<file path="config.mk">
export PLATFORM = ihp-sg13g2
export DESIGN_NAME = tournament_branch_predictor
export DESIGN_NICKNAME = d
export VERILOG_FILES = /design/src/rtl/tournament_branch_predictor_pkg.sv /design/src/rtl/ras_stack.sv /design/src/rtl/tournament_branch_predictor.sv
export SDC_FILE = /design/constraint.sdc
export NUM_CORES = 2
export LEC_CHECK = 0
export ABC_AREA = 1
export BUFFER_PORTS_ARGS = -buffer_cell sg13g2_buf_2
export CAP_MARGIN = 20
export CORE_UTILIZATION = 30
export CTS_CLUSTER_DIAMETER = 100
export DETAILED_ROUTE_END_ITERATION = 10
export PLACE_DENSITY_LB_ADDON = 0.12
export SETUP_SLACK_MARGIN = 0.02
export SLEW_MARGIN = 40
export SYNTH_ARGS = -nofsm -noshare
export SYNTH_HDL_FRONTEND = slang
export SYNTH_SLANG_ARGS = --single-unit
</file>
<file path="constraint.sdc">
create_clock -name clk -period 2.6 [get_ports clk]
set_input_delay 0.26 -clock clk [delete_from_list [all_inputs] [get_ports clk]]
set_output_delay 0.26 -clock clk [all_outputs]
set_load 0.05 [all_outputs]
</file>
<file path="src/rtl/tournament_branch_predictor_pkg.sv">
// Shared types, opcode constants and small helpers for the tournament branch predictor.
package bpred_pkg;

    typedef enum logic [1:0] {
        PredSnt = 2'b00,
        PredWnt = 2'b01,
        PredWt  = 2'b10,
        PredSt  = 2'b11
    } prediction_t;

    // Meta fields are sized for the largest supported configuration; upper bits stay zero.
    localparam int unsigned MaxGhrBits    = 16;
    localparam int unsigned MaxRasPtrBits = 8;

    typedef struct packed {
        prediction_t                local_st;
        prediction_t                global_st;
        logic [MaxGhrBits-1:0]      ghr;
        logic [MaxRasPtrBits-1:0]   ras_ptr;
        logic [MaxRasPtrBits:0]     ras_cnt;
        logic                       chose_global;
    } bpred_meta_t;

    localparam logic [6:0] OpcBranch = 7'b1100011;
    localparam logic [6:0] OpcJal    = 7'b1101111;
    localparam logic [6:0] OpcJalr   = 7'b1100111;

    typedef struct packed {
        logic branch;
        logic jump;
        logic call;
        logic ret;
    } ctrl_t;

    function automatic logic is_link(input logic [4:0] r);
        return (r == 5'd1) || (r == 5'd5);
    endfunction

    function automatic ctrl_t decode(input logic [31:0] inst);
        ctrl_t c;
        logic  jal;
        logic  jalr;
        jal      = (inst[6:0] == OpcJal);
        jalr     = (inst[6:0] == OpcJalr);
        c.branch = (inst[6:0] == OpcBranch);
        c.jump   = jal || jalr;
        c.call   = c.jump && is_link(inst[11:7]);
        c.ret    = jalr && is_link(inst[19:15]) && (inst[19:15] != inst[11:7]);
        return c;
    endfunction

    function automatic prediction_t sat_step(input prediction_t c, input logic up);
        logic [1:0] v;
        v = c;
        if (up && v != 2'b11) begin
            v = v + 2'd1;
        end else if (!up && v != 2'b00) begin
            v = v - 2'd1;
        end
        return prediction_t'(v);
    endfunction

endpackage

</file>
<file path="src/rtl/ras_stack.sv">
// Circular return address stack with speculative push/pop/replace and pointer restore.
module ras_stack #(
    parameter int unsigned RAS_DEPTH = 8,
    parameter int unsigned PTR_BITS  = $clog2(RAS_DEPTH)
) (
    input  logic                clk,
    input  logic                rst,
    input  logic                push,
    input  logic                pop,
    input  logic [31:0]         push_addr,
    input  logic                restore,
    input  logic [PTR_BITS-1:0] restore_ptr,
    input  logic [PTR_BITS:0]   restore_cnt,
    output logic [31:0]         top,
    output logic [PTR_BITS-1:0] ptr,
    output logic [PTR_BITS:0]   cnt
);

    localparam logic [PTR_BITS:0] Full = (PTR_BITS + 1)'(RAS_DEPTH);

    logic [31:0]         stack_q [RAS_DEPTH];
    logic [PTR_BITS-1:0] ptr_q, ptr_d, base_ptr, wr_ptr;
    logic [PTR_BITS:0]   cnt_q, cnt_d, base_cnt;
    logic                wr_en;

    // ptr_q names the next free slot; the top of stack sits just below it.
    always_comb begin
        base_ptr = restore ? restore_ptr : ptr_q;
        base_cnt = restore ? restore_cnt : cnt_q;
        ptr_d    = base_ptr;
        cnt_d    = base_cnt;
        wr_en    = 1'b0;
        wr_ptr   = base_ptr;
        if (push && pop && base_cnt != '0) begin
            wr_en  = 1'b1;
            wr_ptr = base_ptr - 1'b1;
        end else if (push) begin
            wr_en = 1'b1;
            ptr_d = base_ptr + 1'b1;
            if (base_cnt != Full) begin
                cnt_d = base_cnt + 1'b1;
            end
        end else if (pop && base_cnt != '0) begin
            ptr_d = base_ptr - 1'b1;
            cnt_d = base_cnt - 1'b1;
        end
    end

    always_ff @(posedge clk or negedge rst) begin
        if (!rst) begin
            ptr_q <= '0;
            cnt_q <= '0;
        end else begin
            ptr_q <= ptr_d;
            cnt_q <= cnt_d;
        end
    end

    always_ff @(posedge clk) begin
        if (wr_en) begin
            stack_q[wr_ptr] <= push_addr;
        end
    end

    assign top = stack_q[ptr_q - 1'b1];
    assign ptr = ptr_q;
    assign cnt = cnt_q;

endmodule

</file>
<file path="src/rtl/tournament_branch_predictor.sv">
// Tournament predictor: local/gshare PHTs with per-entry chooser, tagged BTB and a RAS.
module tournament_branch_predictor
    import bpred_pkg::*;
#(
    parameter int unsigned INDEX_BITS = 5,
    parameter int unsigned GHR_BITS   = 4,
    parameter int unsigned RAS_DEPTH  = 8
) (
    input  logic        clk,
    input  logic        rst,
    input  logic        lookup_valid,
    input  logic        lookup_advance,
    input  logic [31:0] lookup_pc,
    input  logic [31:0] lookup_inst,
    output logic        pred_taken,
    output logic [31:0] pred_target,
    output logic [1:0]  pred_state,
    output bpred_meta_t pred_meta,
    input  logic        upd_valid,
    input  logic [31:0] upd_pc,
    input  logic [31:0] upd_inst,
    input  logic        upd_taken,
    input  logic [31:0] upd_target,
    input  logic        upd_mispredict,
    input  bpred_meta_t upd_meta
);

    localparam int unsigned Entries = 1 << INDEX_BITS;
    localparam int unsigned TagBits = 30 - INDEX_BITS;
    localparam int unsigned PtrBits = $clog2(RAS_DEPTH);

    prediction_t         local_pht  [Entries];
    prediction_t         global_pht [Entries];
    prediction_t         chooser    [Entries];
    logic                btb_valid  [Entries];
    logic [TagBits-1:0]  btb_tag    [Entries];
    logic [31:0]         btb_target [Entries];
    logic [GHR_BITS-1:0] ghr_q;

    logic [31:0]         ras_top;
    logic [PtrBits-1:0]  ras_ptr;
    logic [PtrBits:0]    ras_cnt;
    logic                ras_push, ras_pop, ras_restore;
    logic [31:0]         ras_addr;

    ctrl_t               lk, up;
    logic [INDEX_BITS-1:0] l_idx, l_gidx, u_idx, u_gidx;
    prediction_t         chosen;
    logic                btb_hit;
    logic                unused_meta;

    assign lk     = decode(lookup_inst);
    assign up     = decode(upd_inst);
    assign l_idx  = lookup_pc[INDEX_BITS+1:2];
    assign l_gidx = l_idx ^ INDEX_BITS'(ghr_q);
    assign u_idx  = upd_pc[INDEX_BITS+1:2];
    assign u_gidx = u_idx ^ INDEX_BITS'(upd_meta.ghr[GHR_BITS-1:0]);

    always_comb begin
        chosen      = chooser[l_idx][1] ? global_pht[l_gidx] : local_pht[l_idx];
        btb_hit     = btb_valid[l_idx] && (btb_tag[l_idx] == lookup_pc[31:INDEX_BITS+2]);
        pred_taken  = 1'b0;
        pred_target = lookup_pc + 32'd4;
        pred_state  = PredWnt;
        if (lookup_valid) begin
            if (lk.branch) begin
                pred_state = chosen;
                if (chosen[1] && btb_hit) begin
                    pred_taken  = 1'b1;
                    pred_target = btb_target[l_idx];
                end
            end else if (lk.ret && ras_cnt != '0) begin
                pred_taken  = 1'b1;
                pred_target = ras_top;
                pred_state  = PredSt;
            end else if (lk.jump && btb_hit) begin
                pred_taken  = 1'b1;
                pred_target = btb_target[l_idx];
                pred_state  = PredSt;
            end
        end
    end

    assign pred_meta = '{
        local_st:     local_pht[l_idx],
        global_st:    global_pht[l_gidx],
        ghr:          MaxGhrBits'(ghr_q),
        ras_ptr:      MaxRasPtrBits'(ras_ptr),
        ras_cnt:      (MaxRasPtrBits + 1)'(ras_cnt),
        chose_global: chooser[l_idx][1]
    };

    // A mispredict rewinds the RAS pointer and replays the resolved op, overriding IF.
    always_comb begin
        ras_restore = upd_valid && upd_mispredict;
        if (ras_restore) begin
            ras_push = up.call;
            ras_pop  = up.ret;
            ras_addr = upd_pc + 32'd4;
        end else begin
            ras_push = lookup_valid && lookup_advance && lk.call;
            ras_pop  = lookup_valid && lookup_advance && lk.ret;
            ras_addr = lookup_pc + 32'd4;
        end
    end

    ras_stack #(
        .RAS_DEPTH (RAS_DEPTH),
        .PTR_BITS  (PtrBits)
    ) u_ras (
        .clk         (clk),
        .rst         (rst),
        .push        (ras_push),
        .pop         (ras_pop),
        .push_addr   (ras_addr),
        .restore     (ras_restore),
        .restore_ptr (upd_meta.ras_ptr[PtrBits-1:0]),
        .restore_cnt (upd_meta.ras_cnt[PtrBits:0]),
        .top         (ras_top),
        .ptr         (ras_ptr),
        .cnt         (ras_cnt)
    );

    always_ff @(posedge clk or negedge rst) begin
        if (!rst) begin
            for (int i = 0; i < Entries; i++) begin
                local_pht[i]  <= PredWnt;
                global_pht[i] <= PredWnt;
                chooser[i]    <= PredWnt;
                btb_valid[i]  <= 1'b0;
                btb_tag[i]    <= '0;
                btb_target[i] <= '0;
            end
            ghr_q <= '0;
        end else if (upd_valid) begin
            if (up.branch) begin
                local_pht[u_idx]   <= sat_step(upd_meta.local_st, upd_taken);
                global_pht[u_gidx] <= sat_step(upd_meta.global_st, upd_taken);
                ghr_q              <= {ghr_q[GHR_BITS-2:0], upd_taken};
                if (upd_meta.local_st[1] != upd_meta.global_st[1]) begin
                    chooser[u_idx] <= sat_step(chooser[u_idx],
                                               upd_meta.global_st[1] == upd_taken);
                end
            end
            if (upd_taken) begin
                btb_valid[u_idx]  <= 1'b1;
                btb_tag[u_idx]    <= upd_pc[31:INDEX_BITS+2];
                btb_target[u_idx] <= upd_target;
            end
        end
    end

    assign unused_meta = ^{upd_meta.ghr, upd_meta.ras_ptr, upd_meta.ras_cnt,
                           upd_meta.chose_global};

endmodule
</file>
==> impl_metrics.py <==
metrics = {
    "clock_tree": {
        "root_buffer": "buf_16",
        "clk_pin_slew_worst_paths_ns": 0.02,
        "htreeDepth": 6,
        "insertion_delay_ns": 0.51,
        "cts.sinks": 2315,
        "cts_buffers": 362,
        "cts_buffer_depth": 4,
        "tritoncts": "done",
    },
    "final_layout": {
        "nets": 15600,
        "nFillCells": 43100,
        "drive_above_1_share_pct": 11.0,
        "final_cells": 15400,
        "areaGrowthSynthToFinish_pct": 20.6,
    },
    "synthesis": {
        "ys_ff_latch": 2315,
        "yosysSeqAreaShare_pct": 55.7,
        "synth_area_per_cell_um2": 15.7,
        "synth_area_leaders": "dfrbpq_1 56%, o21ai_1 11%, nand2_1 10%",
        "synth.distinct_cells": 34,
        "synth_top_area_share_pct": 55.7,
        "yosys_warnings": 1,
        "synthCells": 13000,
        "ys_top_cells_by_count": "2,907 x nand2_1, 2,408 x o21ai_1, 2,315 x dfrbpq_1",
        "yosysMostFrequentCell": "nand2_1",
        "yosysTopAreaCell": "dfrbpq_1",
        "syn_area_um2": 203000,
        "synth-main-ff-cell": "dfrbpq_1",
    },
    "placement": {
        "hpwlAfterDp_um": 512000,
        "placed_cells": 14900,
        "gp_congestion": 0.498,
        "portBuffers": 202,
        "preCtsSetupSlack_ns": -1.60,
    },
    "job": {
        "max_cap_viol_count": 0,
    },
    "floorplan": {
        "core-area_um2": 675000,
        "floorplan.initialDensity_pct": 30.1,
        "dieArea_um2": 737000,
        "die_w_um": 859,
        "ioPinCount": 278,
        "std_cell_rows": 217,
        "die_y_um": 859,
        "nWellTaps": 0,
    },
    "timing": {
        "max_freq_mhz": 289,
        "slew_violations": 0,
        "finalHoldViolCount": 0,
        "finalSetupViolations": 74,
        "timing.final.ws_setup_ns": -0.864,
        "fanout_violations": 5,
        "slew_headroom_pct": 72.3,
        "rsz0062_at_grt": "true",
        "worst_pin_slew_ns": 0.695,
        "fin_crit_sh_pct": 133,
        "period_needed_ns": 3.46,
        "skew_ns": 0.00934,
    },
    "detailed_routing": {
        "detail_route.first_pass.iterations": 5,
        "avgViaCountPerCell": 6.68,
        "wl_metal2_um": 325000,
        "drc": 0,
        "routed-via-count": 103000,
        "drt_iter0_drc": 6425,
        "metal3_wirelength_um": 310000,
        "dr_wl_metal4_um": 24800,
        "wl_per_cell_um": 42.7,
        "drtAntennaViolNets": 0,
        "finalWirelength_um": 660000,
    },
    "global_route": {
        "grt_start_max_net_pins": 17,
        "grtUsageTotal_pct": 11.1,
        "gr-total-overflow": 0,
        "grt_pass1_wl_um": 917000,
        "first_global_vias": 104000,
        "antenna_found_initial": 24,
    },
    "outcome": {
        "violations": "max-fanout violations, negative setup slack",
        "outcome": "finished with violations",
    },
    "hold_path": {
        "min_to": "btb_target[378]",
        "min_path_type": "primary input to register",
        "hold_path_startpoint": "upd_target[26]",
        "whs_path_depth": 3,
    },
    "worst_setup_path": {
        "crit_fanout": 8,
        "reg2reg_to": "u_ras.stack_q[6][23]",
        "critPathKind": "primary input to primary output",
        "r2r_start": "u_ras.ptr[0]",
        "cp-start-kind": "primary input",
        "rrSetupSlack_ns": 0.29,
        "crit_required_ns": 2.34,
        "reg2reg_depth": 13,
        "arrival_ns": 3.20,
        "cp-end-kind": "primary output",
    },
    "power": {
        "power-per-cell-area_nw_per_um2": 396,
        "p_leak_nw": 28300,
        "max-vdd-ir-drop_v": 0.0134,
    },
}
-- routing by layer --
layer / global-route usage (%) / share of wire, %
Metal2: 25.4 / 49
Metal3: 19.0 / 47
Metal4: 0.395 / 3.8
Metal5: 0 / 0.048
-- worst max-delay path: stages --
cell      delay, ns
buf_8          0.06
buf_16         0.07
buf_2          0.16
buf_1          0.25
nand2b_1       0.10
nand3_1        0.06
nand3_1        0.09
nand3_1        0.06
nand3_1        0.24
buf_8          0.16
nand3_1        0.05
nand4_1        0.15
nor4_2         0.14
nand2_1        0.10
nor3_2         0.25
buf_8          0.15
nand2_2        0.06
nor2_2         0.08
buf_8          0.10
nand2_2        0.04
nand3_1        0.06
nor2_1         0.06
nor2_1         0.10
nand2_1        0.07
o21ai_1        0.08
buf_4          0.18
-- cell type report --
cell class	count	area (um2)	area share, %
inverter	329	1860	0.756
multi-input combinational	9013	78200	31.8
tie	278	2020	0.822
clock buffer	393	17800	7.25
antenna	3	16.3	0.00665
sequential	2315	113000	46.2
clock inverter	7	43.5	0.0177
timing repair buffer	3106	32100	13.1
-- state kept, by name (all words and copies together) (netlist names) --
| signal | count |
|---|---|
| btb_tag | 800 |
| btb_valid | 32 |
| global_pht | 64 |
| u_ras.ptr | 3 |
| u_ras.stack_q | 256 |
| ghr_q | 4 |
| local_pht | 64 |
| btb_target | 1024 |
| chooser | 64 |
| u_ras.cnt | 4 |
-- logic make-up (layout without fill, tap and decap cells) --
kind of cell | after synthesis | count (layout) | synth area share (%)
xor gates and xnor gates | 43 | 43 | 0.307
DFF | 2315 | 2315 | 55.7
AOI/OAI and AO/OA | 3291 | 3291 | 15.0
other | 2 | 281 | 0.00713
buffers and inverters | 1631 | 3835 | 6.08
muxes | 30 | 30 | 0.267
and+or+nand+nor | 5649 | 5649 | 22.6
-- how the worst max path moves through the flow --
stage	start	to
after global placement	lookup_pc[3]	pred_target[19]
after CTS	btb_tag[72]	pred_target[29]
final	lookup_pc[2]	pred_target[29]
after detailed placement	lookup_pc[3]	pred_target[30]
after floorplan	lookup_pc[3]	pred_target[29]
after global routing	btb_tag[372]	pred_target[22]
-- power breakdown --
part / internal [mW] / total (mW) / switching (mW)
combinational: 3.61 / 9.07 / 5.46
sequential: 53.1 / 54.3 / 1.27
clock: 21.9 / 33.8 / 11.8
total: 78.6 / 97.2 / 18.6
-- cell usage in the layout, fill, tap and decap left out, types with 3 or more instances in the layout --
cell type and n:
antennanp 3, nand3b_1 19, a21oi_2 35, a221oi_1 17, tielo 22, inv_2 10, and3_1 6, xor2_1 5
nor2_2 16, buf_4 219, nand2_1 2870, nand2_2 54, o21ai_1 2408, dfrbpq_1 2313, and2_1 37, a21oi_1 506
dlygate4sd3_1 45, a21o_1 30, buf_8 327, buf_2 578, buf_16 424, nor2b_1 30, mux2_1 30, nor3_1 24
nor2_1 184, tiehi 256, nand3_1 1388, nand2b_1 944, inv_4 5, nor4_1 19, a22oi_1 295, nand4_1 35
inv_1 319, nor3_2 11, nor4_2 7, xnor2_1 38, buf_1 1906
-- through the flow --
step	instance area [um2]	total power [mW]	utilization, %	setup TNS [ns]	hold slack [ns]
finish	245000	97.2	36.3	-29.52	0.168
global route	245000	99.8	36.3	-42.20	0.00564
CTS	245000	97.2	36.2	-32.77	0.00116
detailed placement	225000	63.5	33.3	-118.36	0.275
global placement	225000	63.4	33.3	-107.46	0.274
floorplan	206000	59.2	-	-4.59	0.263
-- repair_timing --
item | CTS | global route
setup buffers | 15 | 43
resized for setup | 145 | 82
endpoints found under the hold margin | 154 | 1
pin swaps | 39 | 61
hold buffers | 44 | 1
setup endpoints to repair | 48 | 61
No activity file was read; power rests on OpenSTA's default activity.
